$ cat src/rtl/pkg_controle_acesso.sv
// rtl/pkg_controle_acesso.sv - shared types, widths and permission rule for the terminal arbiter
package pkg_controle_acesso;

    localparam int unsigned FUNC_NENHUMA    = 0;
    // Widest packed channel bus the slice helper can take.
    localparam int unsigned LARG_BARRAMENTO = 256;

    typedef enum logic {
        IDLE = 1'b0,
        BUSY = 1'b1
    } estado_t;

    function automatic int max_int(input int a, input int b);
        return (a > b) ? a : b;
    endfunction

    function automatic int larg_bits(input int n);
        return max_int(1, $clog2(n));
    endfunction

    function automatic logic perm_ok(input logic [31:0] usr, input logic [31:0] func,
                                     input logic [31:0] tsel, input int n_term);
        return (func != FUNC_NENHUMA) && (func <= usr) && (tsel < n_term);
    endfunction

    function automatic logic [31:0] fatia(input logic [LARG_BARRAMENTO-1:0] bus,
                                          input int unsigned idx, input int unsigned w);
        return 32'((bus >> (idx * w)) & ~({LARG_BARRAMENTO{1'b1}} << w));
    endfunction

endpackage

$ cat src/rtl/controle_terminal.sv
// rtl/controle_terminal.sv - per-terminal session FSM with round-robin grant and hold counter
module controle_terminal
    import pkg_controle_acesso::*;
#(
    parameter int N_CANAIS    = 2,
    parameter int W_FUNC      = 3,
    parameter int HOLD_CICLOS = 8,
    localparam int CW         = larg_bits(N_CANAIS),
    localparam int WC         = $clog2(HOLD_CICLOS + 1)
) (
    input  logic                       clk,
    input  logic                       rst_n,
    input  logic [N_CANAIS-1:0]        cand,
    input  logic [N_CANAIS*W_FUNC-1:0] func_bus,
    output logic [N_CANAIS-1:0]        gnt,
    output logic                       t_valid,
    output logic [W_FUNC-1:0]          t_func,
    output logic [CW-1:0]              t_owner
);

    localparam logic [WC-1:0] RECARGA = WC'(HOLD_CICLOS - 1);
    localparam logic [CW-1:0] PTR_INI = CW'(N_CANAIS - 1);

    estado_t             estado_q, estado_d;
    logic [WC-1:0]       cnt_q, cnt_d;
    logic [CW-1:0]       ptr_q, ptr_d;
    logic [CW-1:0]       owner_q, owner_d;
    logic [N_CANAIS-1:0] gnt_q, gnt_d;
    logic                valid_q, valid_d;
    logic [W_FUNC-1:0]   func_q, func_d;
    logic [CW-1:0]       cand_idx, vencedor;
    logic                achou;

    // First candidate strictly after the pointer, wrapping at N_CANAIS.
    always_comb begin
        achou    = 1'b0;
        vencedor = '0;
        cand_idx = '0;
        for (int k = 1; k <= N_CANAIS; k++) begin
            cand_idx = CW'((int'(ptr_q) + k) % N_CANAIS);
            if (!achou && cand[cand_idx]) begin
                achou    = 1'b1;
                vencedor = cand_idx;
            end
        end
    end

    always_comb begin
        estado_d = estado_q;
        cnt_d    = cnt_q;
        ptr_d    = ptr_q;
        owner_d  = owner_q;
        gnt_d    = '0;
        valid_d  = valid_q;
        func_d   = func_q;
        case (estado_q)
            IDLE: begin
                if (achou) begin
                    gnt_d[vencedor] = 1'b1;
                    func_d          = func_bus[vencedor*W_FUNC +: W_FUNC];
                    owner_d         = vencedor;
                    valid_d         = 1'b1;
                    cnt_d           = RECARGA;
                    ptr_d           = vencedor;
                    estado_d        = BUSY;
                end
            end
            BUSY: begin
                // Owner refresh wins over expiry in the same cycle.
                if (cand[owner_q]) begin
                    gnt_d[owner_q] = 1'b1;
                    func_d         = func_bus[owner_q*W_FUNC +: W_FUNC];
                    cnt_d          = RECARGA;
                end else if (cnt_q == '0) begin
                    valid_d  = 1'b0;
                    func_d   = '0;
                    owner_d  = '0;
                    estado_d = IDLE;
                end else begin
                    cnt_d = cnt_q - 1'b1;
                end
            end
            default: estado_d = IDLE;
        endcase
    end

    always_ff @(posedge clk or negedge rst_n) begin
        if (!rst_n) begin
            estado_q <= IDLE;
            cnt_q    <= '0;
            ptr_q    <= PTR_INI;
            owner_q  <= '0;
            gnt_q    <= '0;
            valid_q  <= 1'b0;
            func_q   <= '0;
        end else begin
            estado_q <= estado_d;
            cnt_q    <= cnt_d;
            ptr_q    <= ptr_d;
            owner_q  <= owner_d;
            gnt_q    <= gnt_d;
            valid_q  <= valid_d;
            func_q   <= func_d;
        end
    end

    assign gnt     = gnt_q;
    assign t_valid = valid_q;
    assign t_func  = func_q;
    assign t_owner = owner_q;

endmodule

$ cat src/rtl/arbitro_terminais.sv
// rtl/arbitro_terminais.sv - permission check and per-terminal round-robin session arbiter
module arbitro_terminais
    import pkg_controle_acesso::*;
#(
    parameter int N_CANAIS    = 2,
    parameter int N_TERMINAIS = 2,
    parameter int W_USR       = 3,
    parameter int W_FUNC      = 3,
    parameter int HOLD_CICLOS = 8,
    localparam int CW         = larg_bits(N_CANAIS),
    localparam int TW         = larg_bits(N_TERMINAIS)
) (
    input  logic                          CLK,
    input  logic                          RST_N,
    input  logic [N_CANAIS-1:0]           REQ,
    input  logic [N_CANAIS*W_USR-1:0]     USR,
    input  logic [N_CANAIS*W_FUNC-1:0]    FUNC,
    input  logic [N_CANAIS*TW-1:0]        TSEL,
    output logic [N_CANAIS-1:0]           GNT,
    output logic [N_CANAIS-1:0]           DENY,
    output logic [N_TERMINAIS-1:0]        T_VALID,
    output logic [N_TERMINAIS*W_FUNC-1:0] T_FUNC,
    output logic [N_TERMINAIS*CW-1:0]     T_OWNER
);

    logic [W_USR-1:0]    usr_c  [N_CANAIS];
    logic [W_FUNC-1:0]   func_c [N_CANAIS];
    logic [TW-1:0]       tsel_c [N_CANAIS];
    logic [N_CANAIS-1:0] perm;
    logic [N_CANAIS-1:0] deny_d, deny_q;
    logic [N_CANAIS-1:0] cand   [N_TERMINAIS];
    logic [N_CANAIS-1:0] gnt_t  [N_TERMINAIS];
    logic [N_CANAIS-1:0] gnt_or;

    for (genvar i = 0; i < N_CANAIS; i++) begin : g_canal
        assign usr_c[i]  = W_USR'(fatia(LARG_BARRAMENTO'(USR), i, W_USR));
        assign func_c[i] = W_FUNC'(fatia(LARG_BARRAMENTO'(FUNC), i, W_FUNC));
        assign tsel_c[i] = TW'(fatia(LARG_BARRAMENTO'(TSEL), i, TW));
        assign perm[i]   = perm_ok(32'(usr_c[i]), 32'(func_c[i]), 32'(tsel_c[i]), N_TERMINAIS);
    end

    // Refused requests are filtered here and never reach any terminal.
    always_comb begin
        deny_d = REQ & ~perm;
        cand   = '{default: '0};
        for (int t = 0; t < N_TERMINAIS; t++) begin
            for (int i = 0; i < N_CANAIS; i++) begin
                cand[t][i] = REQ[i] & perm[i] & (tsel_c[i] == TW'(t));
            end
        end
    end

    always_ff @(posedge CLK or negedge RST_N) begin
        if (!RST_N) begin
            deny_q <= '0;
        end else begin
            deny_q <= deny_d;
        end
    end

    for (genvar t = 0; t < N_TERMINAIS; t++) begin : g_term
        controle_terminal #(
            .N_CANAIS    (N_CANAIS),
            .W_FUNC      (W_FUNC),
            .HOLD_CICLOS (HOLD_CICLOS)
        ) u_terminal (
            .clk      (CLK),
            .rst_n    (RST_N),
            .cand     (cand[t]),
            .func_bus (FUNC),
            .gnt      (gnt_t[t]),
            .t_valid  (T_VALID[t]),
            .t_func   (T_FUNC[t*W_FUNC +: W_FUNC]),
            .t_owner  (T_OWNER[t*CW +: CW])
        );
    end

    always_comb begin
        gnt_or = '0;
        for (int t = 0; t < N_TERMINAIS; t++) begin
            gnt_or = gnt_or | gnt_t[t];
        end
    end

    assign GNT  = gnt_or;
    assign DENY = deny_q;

endmodule
$ cat config.mk
export PLATFORM = ihp-sg13g2
export DESIGN_NAME = arbitro_terminais
export DESIGN_NICKNAME = d
export VERILOG_FILES = /design/src/rtl/pkg_controle_acesso.sv /design/src/rtl/controle_terminal.sv /design/src/rtl/arbitro_terminais.sv
export SDC_FILE = /design/constraint.sdc
export NUM_CORES = 1
export LEC_CHECK = 0
export BUFFER_PORTS_ARGS = -buffer_cell sg13g2_buf_1
export CORE_MARGIN = 20
export CORE_UTILIZATION = 55
export DETAILED_ROUTE_END_ITERATION = 12
export GPL_ROUTABILITY_DRIVEN = 0
export PLACE_DENSITY = 0.88
export SKIP_LAST_GASP = 1
export SYNTH_ARGS = -nofsm -noshare
export SYNTH_HDL_FRONTEND = slang
export SYNTH_SLANG_ARGS = --single-unit
$ cat constraint.sdc
create_clock -name CLK -period 1.5 [get_ports CLK]
set_input_delay 0 -clock CLK [delete_from_list [all_inputs] [get_ports CLK]]
set_output_delay 0 -clock CLK [all_outputs]
set_load 0.01 [all_outputs]
# After elaboration in Yosys (flattened, before gate mapping)

Index checks and enable logic that the tools add are counted.

Bits in registers: 28
Input bits: 18
Output and inout bits: 14

$add $sub $neg: 6
Multipliers: 4
Order comparisons: 14
Equal/unequal tests: 10
Shifts and indexed selects: 4
Mux-type cells: 70
Bitwise operators: 13
Reductions and logical operators: 22

Operators with widths:

| kind                                                                         | count |
|---|---|
| 1-bit two-way mux                                                            | 38 |
| 4-bit two-way mux                                                            | 6 |
| 6-bit by 4-bit indexed part select with 3-bit output                         | 4 |
| 3-bit two-way mux                                                            | 6 |
| 1-bit by 2-bit less-than comparator with 1-bit output, second input constant | 8 |
| 4-bit case mux with 2 select lines                                           | 2 |
| 1-bit by 2-bit multiplier with 3-bit output, second input constant           | 4 |
| 3-bit != test, second input constant                                         | 4 |
| 1-bit case mux with 2 select lines                                           | 6 |
| 3-bit case mux with 2 select lines                                           | 2 |
| 2-bit AND reduction                                                          | 6 |
| 1-bit logical AND                                                            | 8 |
| 4-bit zero test                                                              | 2 |
| 2-bit two-way mux                                                            | 4 |
| 2-bit != test, second input constant                                         | 4 |
| 2-bit case mux with 2 select lines                                           | 2 |
| 4-bit by 1-bit subtractor with 4-bit output, second input constant           | 2 |
| 1-bit AND                                                                    | 6 |
| 3-bit less-or-equal comparator                                               | 2 |
| 3-bit AND reduction                                                          | 2 |
| 3-bit nonzero test                                                           | 2 |
| 1-bit adder, second input constant                                           | 4 |
| 1-bit demux with 1-bit select                                                | 4 |
| 1-bit >= comparator, second input constant                                   | 4 |
| 6 further kinds                                                              | 11 |

# Depth between registers and ports, before layout

Gate-level depths: netlist of the first run.

Depth in word-level cells: 16
Gate-level depth with buffers: 8
Depth with buffers taken out: 7

# Cells and area by module

A second synthesis of the first run with hierarchy kept.

Cells, all modules: 188
Area, all modules: 2,904.2 sq um

By module, submodules not included:

| module                                    | times used | cells each | area each (sq um) |
|---|---|---|---|
| controle_terminal at g_term[0].u_terminal | 1          | 76         | 1,251.6 |
| controle_terminal at g_term[1].u_terminal | 1          | 77         | 1,246.2 |
| arbitro_terminais                         | 1          | 35         | 406.4 |

# Worst setup path before layout of the first run

No wires, ideal clock.

Path kind: register to register
From: reg g_term[0].u_terminal.owner_q
To: reg g_term[0].u_terminal.func_q[0]
Library setup time: 0.122 ns
Arrival time: 0.990 ns
Required time: 1.378 ns
Path slack: 0.388 ns
Cell stages (with the launch flop): 8
Path buffers: 0
Clock period less this slack: 1.112 ns
Path through: dfrbpq_1 inv_1 or2_1 nor4_2 nor3_1 o21ai_1 nor2b_2 mux2_1

Word-level cells in the longest chain between the ends: 4
Elaborated cells on any way between the ends: 8

Ends and longest elaborated chain:

| item                                                                                      | line                                             | text |
|---|---|---|
| start, declared                                                                           | controle_terminal.sv:27                          | `logic [CW-1:0] owner_q, owner_d;` |
| start signal, assigned                                                                    | controle_terminal.sv:100                         | `owner_q <= owner_d;` |
| 1-bit by 2-bit multiplier with 3-bit output or 1-bit two-way mux (tied branches)          | controle_terminal.sv:72, controle_terminal.sv:70 |  |
| 6-bit by 4-bit indexed part select with 3-bit output or 1-bit two-way mux (tied branches) | controle_terminal.sv:72, controle_terminal.sv:70 |  |
| 3-bit two-way mux or 3-bit != test (tied branches)                                        | n/a                                              |  |
| 3-bit case mux with 2 select lines or 2-bit AND reduction (tied branches)                 | n/a                                              |  |
| end signal, assigned                                                                      | controle_terminal.sv:103                         | `func_q <= func_d;` |
| end, declared                                                                             | controle_terminal.sv:30                          | `logic [W_FUNC-1:0] func_q, func_d;` |

Several ways; a longest one is shown, not always the timed one. The select of a mux whose other input is x is not followed.
A chain may end at the register's enable or synchronous reset.

# Final worst setup path of the first run

From: in REQ[1]
To: reg g_term[0].u_terminal.func_q[0]

Word-level cells in the longest chain between the ends: 12
Elaborated cells on any way between the ends: 22

Ends and longest elaborated chain:

| item                                                 | line                    | text |
|---|---|---|
| start, declared                                      | arbitro_terminais.sv:15 | `input logic [N_CANAIS-1:0] REQ,` |
| 1-bit AND * (2 in a row)                             | arbitro_terminais.sv:48 | `cand[t][i] = REQ[i] & perm[i] & (tsel_c[i] == TW'(t));` |
| 1-bit two-way mux (not written as such) (2 in a row) | controle_terminal.sv:41 | `if (!achou && cand[cand_idx]) begin` |
| 1-bit two-way mux                                    | controle_terminal.sv:41 |  |
| 1-bit zero test                                      | controle_terminal.sv:41 |  |
| 1-bit logical AND                                    | controle_terminal.sv:41 |  |
| 1-bit two-way mux                                    | controle_terminal.sv:41 |  |
| 1-bit by 2-bit multiplier with 3-bit output          | controle_terminal.sv:60 | `func_d = func_bus[vencedor*W_FUNC +: W_FUNC];` |
| 6-bit by 4-bit indexed part select with 3-bit output | controle_terminal.sv:60 |  |
| 3-bit two-way mux                                    | controle_terminal.sv:58 | `if (achou) begin` |
| 3-bit case mux with 2 select lines                   | controle_terminal.sv:56 | `case (estado_q)` |

Every way passes the cells marked *; elsewhere a longest branch is shown, timed or not. The select of a mux whose other input is x is not followed.

==> flow_summary.ini, run 1 <==
[cts]
cts_sinks = 28
numCtsBuffers = 5
clock_latency_ns = 0.19
h-tree-depth = 2
cts_max_path_buffers = 2
clkTransAtPathRegs_ns = 0.05
postCtsSetupRepairBufs = 0
root_buffer = buf_4
cts_tree = done

[setup_path]
critPathTopFamily = simple AND/OR/NAND/NOR gates
worst-path-max-fanout = 5
cpPeakStageDelay_ns = 0.35
endpoint_kind = flip-flop
crit_buf_inv = 2
worstPathArrival_ns = 1.34
cpMaxStageDelayCell = dlygate4sd3_1
cp_cell_sequence = dlygate4sd3_1, buf_1, nand2b_1, or2_1, nor4_2, nor3_1, o21ai_1, nor2b_2, mux2_1
critical_path_class = input pin to flip-flop
required_ns = 1.58
worst_setup_path_start_kind = input pin

[layout]
design_area_mm2 = 0.00328
mostFrequentLayoutCell = buf_1
drive_gt1_share_pct = 8.44
layout_common_cells = buf_1, dfrbpq_1, nand2_1, a21oi_1, inv_1
diodes = 0
area_growth_pct = 11.1
layout.nets = 245
fin_util_pct = 66.1
fill_cells = 267

[yosys]
syn_avg_cell_area_um2 = 15.9
synth_comb_area_leader = simple AND/OR/NAND/NOR gates
synth_top_cell_area_share_pct = 46.4
synthTopCellsByArea = dfrbpq_1, a21oi_1, a221oi_1
synth-seq-area-share_pct = 46.4
synth.distinct_cells = 32
synthSimpleGateAreaFrac_pct = 26.1
yosysTopAreaCell = dfrbpq_1
synth_area_mm2 = 0.00295
ys_ff_latch = 28
netlist_instances = 186
synth_flop_cell = dfrbpq_1
synthMuxAreaShare_pct = 4.30
synth_xor_area_share_pct = 0
syn-num-nets = 204
synth_compound_area_share_pct = 18.1
yosysWarningCount = 1

[flow_run]
cap_violations = 0

[power_and_ir_drop]
p_total_w = 0.00254
power_density_mw_per_mm2 = 774
p_leak_nw = 117
vdd_ir_drop_max_mv = 6.93

[floorplanning]
start_util_pct = 59.5
core_mm2 = 0.00496
die_area_mm2 = 0.0128
die_h_um = 113
rows = 18
die_w_um = 113
taps = 0
pin_count = 32

[sta]
hold_violations = 0
max_freq_ghz = 0.794
slew_headroom_pct = 86.9
fin_crit_sh_pct = 84.0
fin_crit_ns = 1.26
worstMarginPinSlew_ns = 0.329
final_max_slew_viol_count = 0
rsz0062_at_grt = false
finalSetupTns_ns = 0
skew_ns = 0.00472
setup_viol = 0
drv_fanout = 0

[detailed_routing]
antenna_left = 0
drt_iter0_markers = 82
drc = 0
firstDrtPassIters = 4
drt-total-wl_um = 5280
wl_per_cell_um = 23.5
vias_per_cell = 6.56
dr_total_vias = 1476

[global_routing]
grt_max_degree = 9
gr-total-overflow = 0
grt_pass1_wl_um = 8780
grt_pass1_vias = 1458
antenna_found_initial = 0
grt.total_usage_pct = 6.10

[placed_design]
dp_hpwl_um = 4210
dpl_cell_area_mm2 = 0.00318
portBuffers = 31

[worst_hold_path]
hold_path.class = input pin to asynchronous set/reset pin

[outcome]
status = finished clean
-- synthesized netlist by cell type (2+ instances only) --
cell,count
nor4_2,3
and3_1,2
mux2_1,7
a221oi_1,10
and2_1,5
a21oi_2,2
nor2_2,2
nor3_1,8
inv_1,15
nand2b_1,6
or2_1,7
a21oi_1,16
buf_2,2
nand2_1,16
o21ai_1,13
or3_1,3
dfrbpq_1,28
a22oi_1,3
nor2b_1,4
nor2_1,12
a21o_1,5
or4_2,2
buf_1,4
nor4_1,3
-- report_power, final --
part / switching (W) / internal, W
registers: 0.000123 / 0.00137
clock network: 0.000141 / 0.000123
logic: 0.000420 / 0.000360
total: 0.000684 / 0.00186
-- stage by stage --
stage / hold WS [ns] / worst slack, ns / cells
final: 0.0923 / 0.240 / 225
after global routing: 0.119 / 0.160 / 225
after CTS: 0.104 / 0.256 / 225
after detailed placement: 0.194 / 0.141 / 218
after global placement: 0.191 / 0.173 / 218
after floorplan: 0.0865 / 0.388 / 186
-- worst reg2reg max path, stage by stage, from the launching register on --
cell,delay (ns)
dfrbpq_1,0.21
nor3_1,0.14
inv_1,0.12
nor2_1,0.15
nor3_1,0.08
o21ai_1,0.05
nor2b_2,0.17
mux2_1,0.19
-- layer usage --
metal   wire (um)  global-route usage, %  up-vias
Metal3       2380                   9.53       45
Metal4        225                  0.420        0
Metal1          -                      -      762
Metal2       2670                   15.2      669
Metal5          0                      0        -
-- final timing paths --
| path | to | from | slack [ns] | depth (start not counted) |
|---|---|---|---|---|
| worst max-delay path | g_term[0].u_terminal.t_func[0]$_DFFE_PN0P_ | REQ[1] | 0.24 | 9 |
| worst min-delay path | g_term[0].u_terminal.t_func[2]$_DFFE_PN0P_ | RST_N | 0.09 | 1 |
| worst max register to register | g_term[0].u_terminal.t_func[0]$_DFFE_PN0P_ | g_term[0].u_terminal.cnt_q[0]$_DFFE_PN0P_ | 0.30 | 7 |
| worst min register to register | g_term[0].u_terminal.t_valid$_DFFE_PN0P_ | g_term[0].u_terminal.t_valid$_DFFE_PN0P_ | 0.29 | 2 |
| max in group asynchronous | g_term[1].u_terminal.gnt[1]$_DFF_PN0_ | RST_N | 1.12 | 2 |
| min in group CLK | g_term[1].u_terminal.t_func[1]$_DFFE_PN0P_ | FUNC[4] | 0.14 | 4 |
-- cell type report --
cell class	count	area [um^2]	share of cell area [%]
Clock buffer	5	72.6	2.21
Inverter	16	88.9	2.71
Multi-Input combinational cell	135	1430	43.6
Sequential cell	28	1370	41.8
Timing Repair Buffer	41	316	9.62
-- cells by family after synthesis --
kind of cell	Yosys count
AND/OR/NAND/NOR	79
AO/OA/AOI/OAI	49
flip-flops	28
buffers and inverters	23
multiplexers	7
-- sequential cells by signal (all words and copies together), names as in the netlist --
register,flops
g_term.u_terminal.t_owner,2
g_term.u_terminal.t_func,6
DENY,2
g_term.u_terminal.gnt,4
g_term.u_terminal.cnt_q,8
g_term.u_terminal.ptr_q,2
g_term.u_terminal.t_valid,2
g_term.u_terminal.estado_q,2
-- timing repair --
item                      in CTS  in global routing
hold endpoints to repair       2                  0
hold buffers                   2                  0
resized for setup              0                  0
No activity file was read; power rests on OpenSTA's default activity.
==> inputs of run 2 (changes only) <==
- clock period: 1.5 -> 1.3 ns (I/O delays scaled with it)
==> run 2 against run 1 <==
  * Clock skew fell by 0.0014 ns
  * Critical path type unchanged
  * Sequential cell count is the same
  * Register-to-register slack got worse by 0.19 ns
  * Highest routed layer unchanged
  * Largest cell class unchanged
==> flow_summary.ini, run 2 (synthesis gave the netlist of run 1 again) <==
[cts]
cts_sinks = 28
cts_tree = done
cts_max_path_buffers = 2
numCtsBuffers = 5
root_buffer = buf_4
clock_latency_ns = 0.19
clkTransAtPathRegs_ns = 0.05
h-tree-depth = 2

[layout]
drive_gt1_share_pct = 10.2
design_area_mm2 = 0.00337
top_register = g_term.u_terminal.cnt_q
layout_common_cells = buf_1, dfrbpq_1, nand2_1
finalNonFillerCells = 235
mostFrequentLayoutCell = buf_1
area_growth_pct = 14.1
largest_reg_flops = 8
layout.nets = 255
diodes = 0

[power_and_ir_drop]
p_leak_nw = 111
p_total_w = 0.00296
vdd_ir_drop_max_mv = 4.67
power_density_mw_per_mm2 = 878

[flow_run]
cap_violations = 0

[detailed_routing]
dr_total_vias = 1524
firstDrtPassIters = 4
drc = 0
metal4_length_um = 152
wl_metal2_um = 2770
drt_iter0_markers = 117
antenna_left = 0
wl_metal3_um = 2460
wl_per_cell_um = 22.9
drt-total-wl_um = 5380
vias_per_cell = 6.49

[setup_path]
worst-path-max-fanout = 3
cpPeakStageDelay_ns = 0.38
cpMostUsedCell = a221oi_1
r2r-start = g_term[0].u_terminal.t_owner$_DFFE_PN0P_
worst_setup_path_start_kind = input pin
worstPathArrival_ns = 1.29
r2r_setup_slack_ns = 0.11
required_ns = 1.38
r2r-end = g_term[0].u_terminal.t_func[0]$_DFFE_PN0P_
endpoint_kind = flip-flop
critical_path_class = input pin to flip-flop
cp_cell_sequence = dlygate4sd3_1, nand2b_1, or2_1, nor4_2, buf_2, a221oi_1, a221oi_1, mux2_1
r2r_cells = 7
cpMaxStageDelayCell = dlygate4sd3_1

[floorplanning]
rows = 18
core_mm2 = 0.00496
taps = 0
start_util_pct = 59.5
die_h_um = 113
pin_count = 32
die_area_mm2 = 0.0128
die_w_um = 113

[sta]
finalSetupTns_ns = 0
worstMarginPinSlew_ns = 0.265
hold_violations = 0
skew_ns = 0.00329
fin_crit_sh_pct = 93.1
final_max_slew_viol_count = 0
setup_viol = 0
max_freq_ghz = 0.827
layout_setup_ws_ns = 0.0901
rsz0062_at_grt = false
slew_headroom_pct = 89.4
drv_fanout = 0
fin_crit_ns = 1.21

[outcome]
status = finished clean

[global_routing]
grt_max_degree = 9
grt_pass1_wl_um = 8700
antenna_found_initial = 0
grt.total_usage_pct = 6.03
gr-total-overflow = 0
grt_pass1_vias = 1477

[placed_design]
place_ws_ns = -0.0247
dp_hpwl_um = 4410
dpl_cell_area_mm2 = 0.00324
dp_cells = 227
portBuffers = 31

[worst_hold_path]
hold_path.class = input pin to asynchronous set/reset pin
[run 2: cell count changes in the layout (fill, tap and decap cells not counted), sizes merged]
cell  before  now
buf       44   54
[run 2: area by class of cell]
| type | count | area, um^2 |
|---|---|---|
| inverters | 16 | 88.9 |
| flip-flops and latches | 28 | 1370 |
| repair buffers | 51 | 394 |
| multi-input cells | 135 | 1440 |
| fillers | 276 | 1590 |
| clock buffers | 5 | 72.6 |
[run 2: metrics by stage]
step	hold WS (ns)	util [%]
floorplan	0.0865	-
global placement	0.193	65.4
detailed placement	0.197	65.4
CTS	0.0924	67.5
global route	0.102	67.9
finish	0.0952	67.9
[run 2: timing repair]
| action | in CTS | in global routing |
|---|---|---|
| setup buffers | 0 | 2 |
| hold buffers | 2 | 0 |
| setup endpoints to repair | 0 | 3 |
| endpoints found under the hold margin | 2 | 0 |
| gates resized for setup | 0 | 3 |
[run 2: routing by layer]
layer | vias up | part of all wire [%] | global-route usage, %
Metal5 | - | 0 | 0
Metal2 | 693 | 51 | 15.1
Metal4 | 0 | 2.8 | 0
Metal1 | 783 | - | -
Metal3 | 48 | 46 | 9.67
[run 2: worst max-delay path, delay by kind of cell]
kind | cells | cell delay, ns
AOI/OAI and AO/OA | 2 | 0.22
buffers and inverters | 2 | 0.52
muxes | 1 | 0.14
and+or+nand+nor | 3 | 0.41
[run 2: worst max path at each step]
| stage | startpoint | endpoint | depth (start not counted) |
|---|---|---|---|
| 5_1_grt | g_term[1].u_terminal.cnt_q[1]$_DFFE_PN0P_ | g_term[1].u_terminal.t_func[2]$_DFFE_PN0P_ | 7 |
| 6_report | REQ[1] | g_term[0].u_terminal.t_func[0]$_DFFE_PN0P_ | 8 |
| 3_3_place_gp | FUNC[5] | g_term[0].u_terminal.t_func[1]$_DFFE_PN0P_ | 9 |
| 4_1_cts | REQ[1] | g_term[0].u_terminal.t_func[0]$_DFFE_PN0P_ | 8 |
| 2_1_floorplan | g_term[0].u_terminal.t_owner$_DFFE_PN0P_ | g_term[0].u_terminal.t_func[0]$_DFFE_PN0P_ | 7 |
| 3_5_place_dp | FUNC[5] | g_term[0].u_terminal.t_func[0]$_DFFE_PN0P_ | 9 |
[run 2: power breakdown]
part | switching, W | total (W) | internal [W]
logic | 0.000490 | 0.000922 | 0.000432
registers | 0.000146 | 0.00173 | 0.00158
clock network | 0.000165 | 0.000307 | 0.000142
total | 0.000800 | 0.00296 | 0.00216
==> inputs of run 3 (changes only) <==
- CORE_UTILIZATION: 55 -> 50
- PLACE_DENSITY: 0.88 -> 0.85
- clock period: 1.3 -> 1.1 ns (I/O delays scaled with it)
==> run 3 against run 2 <==
  * The run now ends with negative setup slack unresolved
  * Die area rose by 6.4%
  * Combinational power rose by 28%
  * Via count rose by 5.1%
  * Hold slack got worse by 0.029 ns
  * Final cell count rose by 15%
  * Clock skew fell by 0.00089 ns
  * Register-to-register slack got worse by 0.12 ns
  * Wire length rose by 4.6%
  * Sequential power rose by 18%
  * Largest cell class unchanged
==> flow_summary.ini, run 3 (synthesis gave the netlist of run 1 again) <==
[layout]
fin_util_pct = 66.6
layout.nets = 288
drive_gt1_share_pct = 10.7
top_register = g_term.u_terminal.cnt_q
fill_cells = 294
largest_reg_flops = 8
diodes = 0
mostFrequentLayoutCell = buf_1
finalNonFillerCells = 271
layout_common_cells = buf_1, dfrbpq_1, nand2_1, a21oi_1, inv_1
area_growth_pct = 23.6

[setup_path]
r2r_cells = 8
r2r-end = g_term[0].u_terminal.t_func[0]$_DFFE_PN0P_
cp_cell_sequence = inv_2, or2_1, nor4_2, buf_2, nor3_2, o21ai_1, nor2b_2, mux2_1
r2r-start = g_term[0].u_terminal.t_owner$_DFFE_PN0P_
endpoint_kind = flip-flop
required_ns = 1.18
cpMaxStageDelayCell = dfrbpq_2
r2r_setup_slack_ns = -0.01
critical_path_class = flip-flop to flip-flop
worstPathArrival_ns = 1.20
worst_setup_path_start_kind = flip-flop
worst-path-max-fanout = 5
cpPeakStageDelay_ns = 0.20

[power_and_ir_drop]
intPower_w = 0.00264
p_leak_nw = 129
power_density_mw_per_mm2 = 995
switching_share_pct = 27.3
p_comb_share_pct = 32.5
p_total_w = 0.00363
vdd_ir_drop_max_mv = 8.34
netSwitchingPower_w = 0.000991
pwr-share-seq_pct = 56.4
power.share.clock_pct = 11.1

[detailed_routing]
firstDrtPassIters = 4
drc = 0
drt-total-wl_um = 5630
wl_per_cell_um = 20.8
dr_total_vias = 1602
antenna_left = 0
drt_iter0_markers = 125
vias_per_cell = 5.91

[cts]
clock_latency_ns = 0.20
root_buffer = buf_4
numCtsBuffers = 5
clkTransAtPathRegs_ns = 0.05
h-tree-depth = 2
cts_tree = done
cts_max_path_buffers = 2
cts_sinks = 28

[placed_design]
dp_hpwl_um = 4650
dp_cells = 258
portBuffers = 31
place_ws_ns = -0.154

[outcome]
violations = negative setup slack
status = finished with violations

[sta]
fin_crit_sh_pct = 101
final_max_slew_viol_count = 0
rsz0062_at_grt = true
skew_ns = 0.00240
setup_viol = 3
drv_fanout = 0
hold_violations = 0
worstMarginPinSlew_ns = 0.292
slew_headroom_pct = 88.4
layout_setup_ws_ns = -0.0141
max_freq_ghz = 0.898
fin_crit_ns = 1.11

[floorplanning]
die_h_um = 117
core_mm2 = 0.00548
die_w_um = 117
rows = 19
start_util_pct = 53.9
pin_count = 32
die_area_mm2 = 0.0137
taps = 0

[global_routing]
gr-total-overflow = 0
grt_pass1_wl_um = 8850
grt.total_usage_pct = 5.63
antenna_found_initial = 0
grt_pass1_vias = 1522
grt_max_degree = 9

[worst_hold_path]
hold_path.class = input pin to asynchronous set/reset pin

[flow_run]
cap_violations = 0
## run 3: cell count changes in the layout (fill, tap and decap cells not counted), sizes merged
cell	previous run	this run
buf	54	90
## run 3: power by group through the flow
stage | Clock (W) | Sequential [W] | Combinational, W
2_1_floorplan | 0 | 0.00204 | 0.000794
3_3_place_gp | 0 | 0.00205 | 0.00112
3_5_place_dp | 0 | 0.00206 | 0.00116
4_1_cts | 0.000411 | 0.00204 | 0.00117
5_1_grt | 0.000450 | 0.00208 | 0.00131
6_report | 0.000403 | 0.00205 | 0.00118
## run 3: what timing repair did
| action | 4_1_cts | 5_1_grt |
|---|---|---|
| setup endpoints to repair | 3 | 10 |
| endpoints found under the hold margin | 2 | 0 |
| pin swaps | 0 | 5 |
| setup buffers | 0 | 3 |
| hold buffers | 2 | 0 |
| gates resized for setup | 1 | 4 |
## run 3: worst max-delay path: cells and delay by family (launching register included)
family	cells	cell delay (ns)
and+or+nand+nor	4	0.43
DFF	1	0.20
muxes	1	0.18
buffers and inverters	2	0.16
AOI/OAI and AO/OA	1	0.04
## run 3: final cells by class
class                      count  area, um^2  share of cell area [%]
multi-input combinational    135        1460                    39.9
sequential                    28        1370                    37.6
timing repair buffer          84         635                    17.4
clock buffer                   8        94.3                    2.58
inverter                      16        90.7                    2.49
## run 3: worst max path at each step
stage,startpoint,end
2_1_floorplan,USR[3],g_term[0].u_terminal.cnt_q[2]$_DFFE_PN0P_
3_3_place_gp,FUNC[5],g_term[0].u_terminal.t_func[1]$_DFFE_PN0P_
3_5_place_dp,FUNC[3],g_term[0].u_terminal.cnt_q[2]$_DFFE_PN0P_
4_1_cts,g_term[0].u_terminal.t_owner$_DFFE_PN0P_,g_term[0].u_terminal.t_func[0]$_DFFE_PN0P_
5_1_grt,FUNC[3],g_term[0].u_terminal.cnt_q[2]$_DFFE_PN0P_
6_report,g_term[0].u_terminal.t_owner$_DFFE_PN0P_,g_term[0].u_terminal.t_func[0]$_DFFE_PN0P_
## run 3: metal layers
layer / wire (um) / GRT usage [%]
Metal5: 0 / 0
Metal4: 208 / 0
Metal3: 2580 / 9.29
Metal2: 2840 / 13.8
## run 3: stage by stage
stage | TNS (ns) | hold WS, ns | instance area, um^2
global placement | -0.939 | 0.181 | 3470
detailed placement | -1.68 | 0.181 | 3470
global route | -0.220 | 0.0695 | 3650
CTS | 0 | 0.0681 | 3610
floorplan | -0.00189 | 0.0865 | 2960
finish | -0.0363 | 0.0661 | 3650
